$ cat config.mk
export PLATFORM = asap7
export DESIGN_NAME = sn76489_register_decoder_flat
export DESIGN_NICKNAME = d
export VERILOG_FILES = /design/src/rtl/sn76489_register_decoder_if.sv /design/src/rtl/sn76489_register_decoder.sv /design/src/flat_wrapper.sv
export SDC_FILE = /design/constraint.sdc
export NUM_CORES = 1
export LEC_CHECK = 0
export BUFFER_PORTS_ARGS = -buffer_cell BUFx4_ASAP7_75t_R
export CORE_UTILIZATION = 60
export CORNER = TC
export CTS_CLUSTER_DIAMETER = 10
export DETAILED_ROUTE_END_ITERATION = 8
export HOLD_SLACK_MARGIN = 3.0
export PLACE_DENSITY = 0.86
export SYNTH_ARGS = -nofsm -noshare
export SYNTH_HDL_FRONTEND = slang
export SYNTH_SLANG_ARGS = --single-unit
$ cat constraint.sdc
# times in ps, capacitances in fF
create_clock -name clk -period 645 [get_ports clk]
set_input_delay 96.75 -clock clk [delete_from_list [all_inputs] [get_ports clk]]
set_output_delay 96.75 -clock clk [all_outputs]
set_load 0.5 [all_outputs]
$ cat src/rtl/sn76489_register_decoder_if.sv
// Host write bus plus decoded control-register outputs of the SN76489 write port.
interface sn76489_register_decoder_if;
  logic [7:0]  data_in;
  logic        write_strobe;
  logic        ready;
  logic        overrun;
  logic [15:0] attn;
  logic [29:0] tone_freq;
  logic [2:0]  noise_ctrl;
  logic        reset_lfsr;

  modport master (
    output data_in, write_strobe,
    input  ready, overrun, attn, tone_freq, noise_ctrl, reset_lfsr
  );

  modport slave (
    input  data_in, write_strobe,
    output ready, overrun, attn, tone_freq, noise_ctrl, reset_lfsr
  );
endinterface

$ cat src/rtl/sn76489_register_decoder.sv
// SN76489 CPU write port: decodes latch/data bytes into attenuation, tone and
// noise registers, with a READY busy window and a sticky overrun flag.
module sn76489_register_decoder #(
  parameter int WRITE_BUSY_CYCLES = 32,
  parameter int BUSY_COUNTER_BITS = 6
) (
  input  logic                        clk,
  input  logic                        reset,
  sn76489_register_decoder_if.slave   bus
);

  localparam logic [BUSY_COUNTER_BITS-1:0] BUSY_LOAD = BUSY_COUNTER_BITS'(WRITE_BUSY_CYCLES);
  localparam logic [BUSY_COUNTER_BITS-1:0] BUSY_ONE  = BUSY_COUNTER_BITS'(1);
  localparam logic [BUSY_COUNTER_BITS-1:0] BUSY_ZERO = BUSY_COUNTER_BITS'(0);

  logic [15:0]                  attn_r, attn_s;
  logic [29:0]                  tone_r, tone_s;
  logic [2:0]                   noise_r, noise_s;
  logic [1:0]                   latch_ch_r, latch_ch_s;
  logic                         latch_type_r, latch_type_s;
  logic [BUSY_COUNTER_BITS-1:0] busy_r, busy_s;
  logic                         ready_r, ready_s;
  logic                         overrun_r, overrun_s;
  logic                         lfsr_r, lfsr_s;
  logic                         strobe_prev_r;
  logic                         accept_s;
  logic [1:0]                   ch_s;
  logic                         type_s;

  assign accept_s = bus.write_strobe & ready_r;

  // Target register: a latch byte names it, a data byte reuses the latched one.
  always_comb begin
    ch_s   = latch_ch_r;
    type_s = latch_type_r;
    if (bus.data_in[7]) begin
      ch_s   = bus.data_in[6:5];
      type_s = bus.data_in[4];
    end else begin
      ch_s   = latch_ch_r;
      type_s = latch_type_r;
    end
  end

  // Register-file update for an accepted byte.
  always_comb begin
    attn_s       = attn_r;
    tone_s       = tone_r;
    noise_s      = noise_r;
    latch_ch_s   = latch_ch_r;
    latch_type_s = latch_type_r;
    lfsr_s       = 1'b0;
    if (accept_s) begin
      if (bus.data_in[7]) begin
        latch_ch_s   = ch_s;
        latch_type_s = type_s;
      end else begin
        latch_ch_s   = latch_ch_r;
        latch_type_s = latch_type_r;
      end
      if (type_s) begin
        case (ch_s)
          2'd0:    attn_s[3:0]   = bus.data_in[3:0];
          2'd1:    attn_s[7:4]   = bus.data_in[3:0];
          2'd2:    attn_s[11:8]  = bus.data_in[3:0];
          2'd3:    attn_s[15:12] = bus.data_in[3:0];
          default: attn_s        = attn_r;
        endcase
      end else if (ch_s == 2'd3) begin
        noise_s = bus.data_in[2:0];
        lfsr_s  = 1'b1;
      end else begin
        // Latch bytes carry the low nibble of a period, data bytes the upper six bits.
        case (ch_s)
          2'd0: begin
            if (bus.data_in[7]) tone_s[3:0]   = bus.data_in[3:0];
            else                tone_s[9:4]   = bus.data_in[5:0];
          end
          2'd1: begin
            if (bus.data_in[7]) tone_s[13:10] = bus.data_in[3:0];
            else                tone_s[19:14] = bus.data_in[5:0];
          end
          2'd2: begin
            if (bus.data_in[7]) tone_s[23:20] = bus.data_in[3:0];
            else                tone_s[29:24] = bus.data_in[5:0];
          end
          default: tone_s = tone_r;
        endcase
      end
    end else begin
      lfsr_s = 1'b0;
    end
  end

  // Busy window and overrun; a strobe held since its own accept is not an overrun.
  always_comb begin
    busy_s    = busy_r;
    overrun_s = overrun_r;
    if (accept_s) begin
      busy_s = BUSY_LOAD;
    end else if (busy_r != BUSY_ZERO) begin
      busy_s = busy_r - BUSY_ONE;
    end else begin
      busy_s = busy_r;
    end
    if (bus.write_strobe && !ready_r && !strobe_prev_r) begin
      overrun_s = 1'b1;
    end else begin
      overrun_s = overrun_r;
    end
    ready_s = (busy_s == BUSY_ZERO);
  end

  // State registers with immediate asynchronous reset.
  always_ff @(posedge clk or posedge reset) begin
    if (reset) begin
      attn_r        <= 16'hFFFF;
      tone_r        <= 30'd0;
      noise_r       <= 3'd0;
      latch_ch_r    <= 2'd0;
      latch_type_r  <= 1'b0;
      busy_r        <= BUSY_ZERO;
      ready_r       <= 1'b1;
      overrun_r     <= 1'b0;
      lfsr_r        <= 1'b0;
      strobe_prev_r <= 1'b0;
    end else begin
      attn_r        <= attn_s;
      tone_r        <= tone_s;
      noise_r       <= noise_s;
      latch_ch_r    <= latch_ch_s;
      latch_type_r  <= latch_type_s;
      busy_r        <= busy_s;
      ready_r       <= ready_s;
      overrun_r     <= overrun_s;
      lfsr_r        <= lfsr_s;
      strobe_prev_r <= bus.write_strobe;
    end
  end

  assign bus.attn       = attn_r;
  assign bus.tone_freq  = tone_r;
  assign bus.noise_ctrl = noise_r;
  assign bus.ready      = ready_r;
  assign bus.overrun    = overrun_r;
  assign bus.reset_lfsr = lfsr_r;

endmodule

$ cat src/flat_wrapper.sv
// flat-port wrapper written by rule: the top's interface ports become plain ports
module sn76489_register_decoder_flat 
#(
  parameter int WRITE_BUSY_CYCLES = 32,
  parameter int BUSY_COUNTER_BITS = 6
)
  (clk, reset, bus_data_in, bus_write_strobe, bus_ready, bus_overrun, bus_attn, bus_tone_freq, bus_noise_ctrl, bus_reset_lfsr);
  sn76489_register_decoder_if bus_i ();
  input  logic clk;
  input  logic reset;
  input wire logic [$bits(bus_i.data_in)-1:0] bus_data_in;
  input wire logic [$bits(bus_i.write_strobe)-1:0] bus_write_strobe;
  output wire logic [$bits(bus_i.ready)-1:0] bus_ready;
  output wire logic [$bits(bus_i.overrun)-1:0] bus_overrun;
  output wire logic [$bits(bus_i.attn)-1:0] bus_attn;
  output wire logic [$bits(bus_i.tone_freq)-1:0] bus_tone_freq;
  output wire logic [$bits(bus_i.noise_ctrl)-1:0] bus_noise_ctrl;
  output wire logic [$bits(bus_i.reset_lfsr)-1:0] bus_reset_lfsr;
  assign bus_i.data_in = bus_data_in;
  assign bus_i.write_strobe = bus_write_strobe;
  assign bus_ready = bus_i.ready;
  assign bus_overrun = bus_i.overrun;
  assign bus_attn = bus_i.attn;
  assign bus_tone_freq = bus_i.tone_freq;
  assign bus_noise_ctrl = bus_i.noise_ctrl;
  assign bus_reset_lfsr = bus_i.reset_lfsr;
  sn76489_register_decoder #(.WRITE_BUSY_CYCLES(WRITE_BUSY_CYCLES), .BUSY_COUNTER_BITS(BUSY_COUNTER_BITS)) u_core (.clk(clk), .reset(reset), .bus(bus_i));
endmodule
Yosys cells after proc, flatten, opt, wreduce, memory -nomap -nowiden

Cells that the tools add are included.

Word-level logic and storage cells: 52
Bits in writable memories: 0
ROM bits: 0
Flip-flop bits (word level): 62
Bits in latches: 0
Input bits: 11
Memories: 0

Reductions and logical operators: 19
Magnitude comparators: 0
Shift operators: 0
Equality and inequality tests: 3
$add $sub $neg: 1
$mul: 0
Multiplexer cells: 7
Divide/modulo/power cells: 0
Bitwise operators: 4

Operators with widths:

| cell                                              | count |
|---|---|
| AND reduction 5 bit                               | 6 |
| AND reduction 3 bit                               | 5 |
| two-way mux 6 bit                                 | 2 |
| zero test 6 bit                                   | 1 |
| nonzero test 6 bit                                | 1 |
| subtractor 6 x 1 -> 6 bit (second input constant) | 1 |
| == test 2 bit (second input constant)             | 2 |
| two-way mux 1 bit                                 | 4 |
| inverter 1 bit                                    | 3 |
| == test 2 x 1 -> 1 bit (second input constant)    | 1 |
| logical AND 1 bit                                 | 2 |
| zero test 1 bit                                   | 2 |
| zero test 2 bit                                   | 1 |
| two-way mux 2 bit                                 | 1 |
| AND reduction 2 bit                               | 1 |
| bitwise AND 1 bit                                 | 1 |

Depth between registers and ports, before layout

Gate-level depths: netlist of run 1.

Depth after elaboration: 5
Depth in mapped cells: 8

Worst setup path before layout of run 1

No wires, ideal clock.

Kind: input -> register
From: in bus_data_in[7]
To: reg u_core.tone_r[0], in the netlist u_core.bus.tone_freq[0]
Buffers on the path: 3
Slack: 355.9 ps
Setup time: 18.8 ps
Stages on the path: 8
Arrival time: 270.3 ps
Path through: BUFx12f INVx6 OR3x1 BUFx6f OR4x1 BUFx6f NAND2x1 OA21x2

Word-level cells in the longest chain between the ends: 4
Elaborated cells on any way between the ends: 7
Those cells by class: eq/ne (1); mux (2); bitwise (2); reduce/logical (2)

RTL lines:

| what                                   | RTL line                        | text |
|---|---|---|
| start: declaration                     | flat_wrapper.sv:11              | `input wire logic [$bits(bus_i.data_in)-1:0] bus_data_in;` |
| two-way mux 2 bit                      | sn76489_register_decoder.sv:36  | `if (bus.data_in[7]) begin` |
| == test 2 bit                          | sn76489_register_decoder.sv:69  | `end else if (ch_s == 2'd3) begin` |
| inverter 1 bit (no source line)        | -                               |  |
| AND reduction 5 bit (no source line) * | -                               |  |
| end signal: assignment                 | sn76489_register_decoder.sv:129 | `tone_r <= tone_s;` |
| end: declaration                       | sn76489_register_decoder.sv:17  | `logic [29:0] tone_r, tone_s;` |

Mark *: on every way between the ends. The rest lies on a longest branch, timed or not.
A chain may end at the register's enable or synchronous reset.

Worst setup path after layout of run 1

From: reg u_core.ready_r, in the netlist u_core.bus.ready
To: reg u_core.attn_r[0], in the netlist u_core.bus.attn[0]

Word-level cells in the longest chain between the ends: 2

RTL lines:

| what                                 | RTL line                        | text |
|---|---|---|
| start: declaration                   | sn76489_register_decoder.sv:22  | `logic ready_r, ready_s;` |
| start signal: assignment             | sn76489_register_decoder.sv:134 | `ready_r <= ready_s;` |
| bitwise AND 1 bit                    | sn76489_register_decoder.sv:30  | `assign accept_s = bus.write_strobe & ready_r;` |
| AND reduction 3 bit (no source line) | -                               |  |
| end signal: assignment               | sn76489_register_decoder.sv:128 | `attn_r <= attn_s;` |
| end: declaration                     | sn76489_register_decoder.sv:16  | `logic [15:0] attn_r, attn_s;` |

Every way passes these cells.

==> results.cfg, run 1 <==
[cts]
clock_sinks = 62
clock_latency_ps = 60
htree_levels = 3
cts_setup_buffers = 0
numCtsBuffers = 9
cts_hold_buf = 0
cts_resized = 0
cts.clk_slew.worst_paths_ps = 28
cts_buffer_depth = 2
tritoncts = built
root_buffer = BUFx2

[sta]
tightest_slew_ps = 144.0
relSlewSlack_pct = 54.99
final.setup.tns_ps = 0
min_period_over_period_pct = 44.07
clock.fmax_ghz = 3.518
fin_skew_ps = 4.852
hold_viol = 0
holdWs_ps = 43.55
layout_min_cycle_time_ps = 284.3
setup_violations = 0
rsz0062_at_grt = false
maxSlewViolCount = 0

[place]
place_area_sq_um = 52.07
hpwl_um = 562.4
io_buffers = 62
gp_congestion = 0.5334

[die]
die_y_um = 10.45
die_w_um = 10.45
start_util_pct = 60.81
dieArea_sq_um = 109.3
rows = 31
io_pins = 63
core_area_sq_um = 70.51

[job]
cap_violations = 0

[grt]
track_usage_pct = 8.918
grt_pass1_vias = 2739
grt_overflow_total = 0
grt_max_degree = 34
grt_pass1_wl_um = 1243

[critical_path]
crit_start = u_core.bus.ready
rr_startpoint = u_core.bus.ready
cp_max_fo = 14
cp-end-kind = flip-flop
r2r_cells = 5
cp_data_required_time_ps = 689
r2r_slack_ps = 361
critical_path_class = flip-flop to flip-flop
endpoint = u_core.bus.attn[0]
crit_arrival_ps = 328
r2r-end = u_core.bus.attn[0]
start_kind = flip-flop

[finish]
drive_gt1_share_pct = 36.28
syn_to_final_growth_pct = 25.53
nNetsFinal = 425
fin_area_sq_um = 53.83
fillerInstances = 358
diodes = 0

[route]
route.detailed.drc = 0
wire_per_inst_um = 1.547
wl_m4_um = 89
dr.pass1.iters = 4
drt-m2-wl_um = 249
routed_wl_um = 744
wl_m3_um = 366
detail-route-antenna-nets = 0
drt_iter0_drc = 71
num_vias = 2891
vias_per_cell = 6.010

[logic_synthesis]
postSynthCellCount = 295
synth-seq-cells = 62
yosysUniqueCellTypes = 25
ys_warn_count = 1
yosys.area.top_type = DFFASRHQNx1
mappedNetlistArea_sq_um = 42.88
ys_top_cells_by_area = DFFASRHQNx1 (55%), OA21x2 (13%), NAND2x1 (9.0%)
synth.most_common_cell = DFFASRHQNx1
synth-async-reset-ratio_pct = 100.0
ys_seq_area_share_pct = 54.81
synth_common_cells = DFFASRHQNx1 (62), INVx1 (60), OA21x2 (56)
synth-main-ff-cell = DFFASRHQNx1
syn_avg_cell_area_sq_um = 0.1454
yosysTopAreaCellShare_pct = 54.81

[power]
peakVddDrop_mv = 1.640
p_leak_nw = 45.95
power_density_nw_per_um2 = 6847

[worst_hold_path]
holdCritPathClass = input port to flip-flop

[outcome]
status = complete, no violations
cells by family (layout without fill, tap and decap cells):
group	count (synthesis)	in the layout	share of synthesized area (%)
other	1	62	0.1020
flip-flops	62	62	54.81
AO/OA/AOI/OAI	61	61	14.82
XOR/XNOR	2	2	0.7480
buffers and inverters	78	141	10.54
AND/OR/NAND/NOR	91	91	18.97
cell usage in the layout (no fill, tap or decap):
cell type,count
NAND2x1,44
TIEHIx1,62
OR2x2,4
INVx6,1
OR4x2,3
AND2x2,4
BUFx8,2
BUFx4,62
BUFx2,10
OR3x1,18
OR4x1,4
AO211x2,1
BUFx3,1
AOI21x1,1
OA21x2,56
INVx1,59
XNOR2x2,2
AND3x1,7
INVx2,2
NOR2x1,5
DFFASRHQNx1,62
INVx3,1
OAI21x1,1
BUFx10,3
AO21x1,2
AND4x1,2
state kept, by name, summed over array words and instances, names as in the netlist:
register and count:
u_core.bus.tone_freq 30, u_core.bus.attn 16, u_core.busy_r 6, u_core.bus.noise_ctrl 3
u_core.latch_ch_r 2, u_core.bus.overrun 1, u_core.bus.ready 1, u_core.bus.reset_lfsr 1
u_core.latch_type_r 1, u_core.strobe_prev_r 1
through the flow:
step | power, mW | worst slack (ps) | util (%) | instances
6_report | 0.3686 | 360.7 | 76.34 | 481
5_1_grt | 0.3814 | 350.0 | 76.34 | 481
4_1_cts | 0.3693 | 363.2 | 76.34 | 481
3_5_place_dp | 0.2872 | 314.5 | 73.84 | 465
3_3_place_gp | 0.2847 | 321.8 | 73.84 | 465
2_1_floorplan | 0.2457 | 283.0 | - | 356
power by group:
part           internal [mW]  total (mW)  switching, mW
Clock                 0.0457      0.0849         0.0392
Combinational         0.0754       0.122         0.0467
Sequential             0.141       0.162         0.0206
final cells by class:
class	count	area [sq um]	share of cell area (%)
clock buffers	15	1.691	3.142
clock inverters	1	0.07290	0.1354
inverters	62	2.814	5.228
multi-input cells	154	14.81	27.52
flip-flops and latches	62	23.50	43.66
well taps	62	1.808	3.359
tie cells	62	2.712	5.038
repair buffers	63	6.415	11.92
layer usage:
metal	share of wire (%)	GRT usage, %	vias up
M6	0	0	0
M3	49	17.41	218
M5	5.2	4.321	0
M7	0	0	-
M4	12	2.719	46
M2	33	19.64	1537
M1	-	-	1090
worst min-delay path by stage:
stage,from,endpoint,cells after the start
final,bus_write_strobe,u_core.strobe_prev_r,1
after global routing,bus_write_strobe,u_core.strobe_prev_r,1
after CTS,bus_write_strobe,u_core.strobe_prev_r,1
after detailed placement,u_core.bus.tone_freq[24],u_core.bus.tone_freq[24],2
after global placement,u_core.bus.tone_freq[25],u_core.bus.tone_freq[25],2
after floorplan,u_core.busy_r[5],u_core.busy_r[5],2
critical path, cell delays in order, from the launching register on:
cell         delay, ps
DFFASRHQNx1         74
INVx2               15
NAND2x1             39
OR4x1               76
NOR2x1              32
OA21x2              28
Note: power is estimated with default switching activity, not from simulation.
==> run 2, diff against run 1 <==
--- a/config.mk
+++ b/config.mk
@@ -6,12 +6,12 @@
 export NUM_CORES = 1
 export LEC_CHECK = 0
 export BUFFER_PORTS_ARGS = -buffer_cell BUFx4_ASAP7_75t_R
-export CORE_UTILIZATION = 60
+export CORE_UTILIZATION = 51
 export CORNER = TC
 export CTS_CLUSTER_DIAMETER = 10
 export DETAILED_ROUTE_END_ITERATION = 8
 export HOLD_SLACK_MARGIN = 3.0
-export PLACE_DENSITY = 0.86
+export PLACE_DENSITY = 0.78
 export SYNTH_ARGS = -nofsm -noshare
 export SYNTH_HDL_FRONTEND = slang
 export SYNTH_SLANG_ARGS = --single-unit
==> constraint.sdc (replaced) <==
# times in ps, capacitances in fF
create_clock -name clk -period 260 [get_ports clk]
set_input_delay 39 -clock clk [delete_from_list [all_inputs] [get_ports clk]]
set_output_delay 39 -clock clk [all_outputs]
set_load 0.5 [all_outputs]
==> run 2 against run 1 <==
Effect of this change: die area grew 14%; critical endpoint is now u_core.bus.attn[15]; total power grew 150%; critical path depth is the same; core utilization shrank 9.2 points; highest routed layer unchanged; combinational power grew to 2.7 times the previous value; worst setup slack lost 350 ps; clock power grew 120%; critical path type unchanged; sequential cell count is the same; worst hold slack lost 33 ps; non-clock buffer count grew 11; largest cell class unchanged; fmax grew 13%; first-iteration DRC count shrank 52%.
==> results.cfg, run 2 (same netlist as run 1, synthesis figures left out) <==
[outcome]
status = complete, no violations

[power]
peakVddDrop_mv = 3.789
power_density_nw_per_um2 = 16560
p_leak_nw = 47.25

[critical_path]
path_buf_inv = 0
r2r_cells = 5
start_kind = flip-flop
crit_top_cell = OA21x2
critPathTopFamily = simple AND/OR/NAND/NOR gates
critical_path_class = flip-flop to flip-flop
cp_data_required_time_ps = 303
max_stage_delay_ps = 77
path_cells = OR3x1, OA21x2, OR4x2, NAND2x1, OA21x2
cp_max_fo = 7
r2r-end = u_core.bus.attn[15]
cp-end-kind = flip-flop
rr_startpoint = u_core.latch_ch_r[1]
crit_slowest_cell = DFFASRHQNx1
r2r_slack_ps = 8
crit_arrival_ps = 296

[route]
route.detailed.drc = 0
vias_per_cell = 5.961
drt_iter0_drc = 34
dr.pass1.iters = 3
detail-route-antenna-nets = 0
wire_per_inst_um = 1.617
num_vias = 2939
routed_wl_um = 797

[finish]
largest_reg_flops = 30
syn_to_final_growth_pct = 27.41
fin_area_sq_um = 54.63
drive_gt1_share_pct = 38.17
final_cell_mix = BUFx4 (62), DFFASRHQNx1 (62), TIEHIx1 (62), INVx1 (59), OA21x2 (56)
utilization_pct = 67.19
diodes = 0
nNetsFinal = 436

[die]
die_y_um = 11.17
core_area_sq_um = 81.31
dieArea_sq_um = 124.7
start_util_pct = 52.73
die_w_um = 11.17
io_pins = 63
rows = 33

[sta]
fin_skew_ps = 5.246
maxSlewViolCount = 0
setup_violations = 0
tightest_slew_ps = 150.7
rsz0062_at_grt = false
relSlewSlack_pct = 52.92
clock.fmax_ghz = 3.962
final.setup.tns_ps = 0
hold_viol = 0
layout_min_cycle_time_ps = 252.4
min_period_over_period_pct = 97.07

[grt]
grt_pass1_wl_um = 1300
grt_pass1_vias = 2774
grt_overflow_total = 0
track_usage_pct = 8.238
grt_max_degree = 27

[cts]
htree_levels = 3
numCtsBuffers = 9
cts_buffer_depth = 2
cts.clk_slew.worst_paths_ps = 28
tritoncts = built
clock_sinks = 62
root_buffer = BUFx2
clock_latency_ps = 60

[job]
cap_violations = 0

[worst_hold_path]
holdPathStages = 2
holdCritStartpoint = bus_data_in[6]
min_to = u_core.latch_ch_r[1]
holdCritPathClass = input port to flip-flop

[place]
place_area_sq_um = 52.85
io_buffers = 62
hpwl_um = 585.6
gp_congestion = 0.5246
run 2: cell count changes in the layout (fill, tap and decap cells not counted), sizes merged:
| cell | change |
|---|---|
| BUF | +9 |
| INV | -1 |
run 2: area by class of cell:
cell class | instances | area, sq um
fillers | 427 | 26.68
flip-flops and latches | 62 | 23.50
multi-input cells | 154 | 14.86
repair buffers | 74 | 7.407
inverters | 62 | 2.814
tie cells | 62 | 2.712
well taps | 66 | 1.925
clock buffers | 13 | 1.414
run 2: how the worst max path moves through the flow:
stage	start	endpoint	slack [ps]	depth (start not counted)
after floorplan	u_core.latch_ch_r[1]	u_core.bus.attn[12]	12	6
after global placement	bus_data_in[7]	u_core.bus.tone_freq[10]	9	6
after detailed placement	u_core.latch_type_r	u_core.bus.attn[0]	9	4
after CTS	u_core.latch_ch_r[1]	u_core.bus.attn[0]	2	5
after global routing	u_core.bus.ready	u_core.bus.attn[10]	0.9	6
final	u_core.latch_ch_r[1]	u_core.bus.attn[15]	8	5
run 2: power breakdown:
part | leakage (nW) | switching, mW | total [mW] | internal [mW]
sequential | 11.7 | 0.0446 | 0.395 | 0.350
combinational | 33.9 | 0.126 | 0.326 | 0.200
clock | 1.71 | 0.0924 | 0.185 | 0.0922
run 2: metal layers:
metal,part of all wire (%),routed length [um],up-vias,GRT usage [%]
M1,-,-,1109,-
M2,34,274,1603,18.19
M3,50,399,182,16.03
M4,11,90,45,3.019
M5,4.0,32,0,3.439
M6,0,0,0,0
M7,0,0,-,0
run 2: through the flow:
step	std cells	setup WS [ps]	hold WS [ps]	power, mW
after floorplan	356	12.02	28.62	0.6088
after global placement	476	9.324	54.68	0.7185
after detailed placement	476	8.703	54.57	0.7224
after CTS	493	1.582	9.971	0.9064
after global routing	493	0.9384	4.596	0.9358
final	493	7.624	10.83	0.9049
run 2: repair_timing:
action,in CTS,in global routing
hold endpoints to repair,1,0
setup endpoints to repair,3,16
pin swaps,0,0
resized for setup,0,3
setup buffers,2,0
hold buffers,2,0
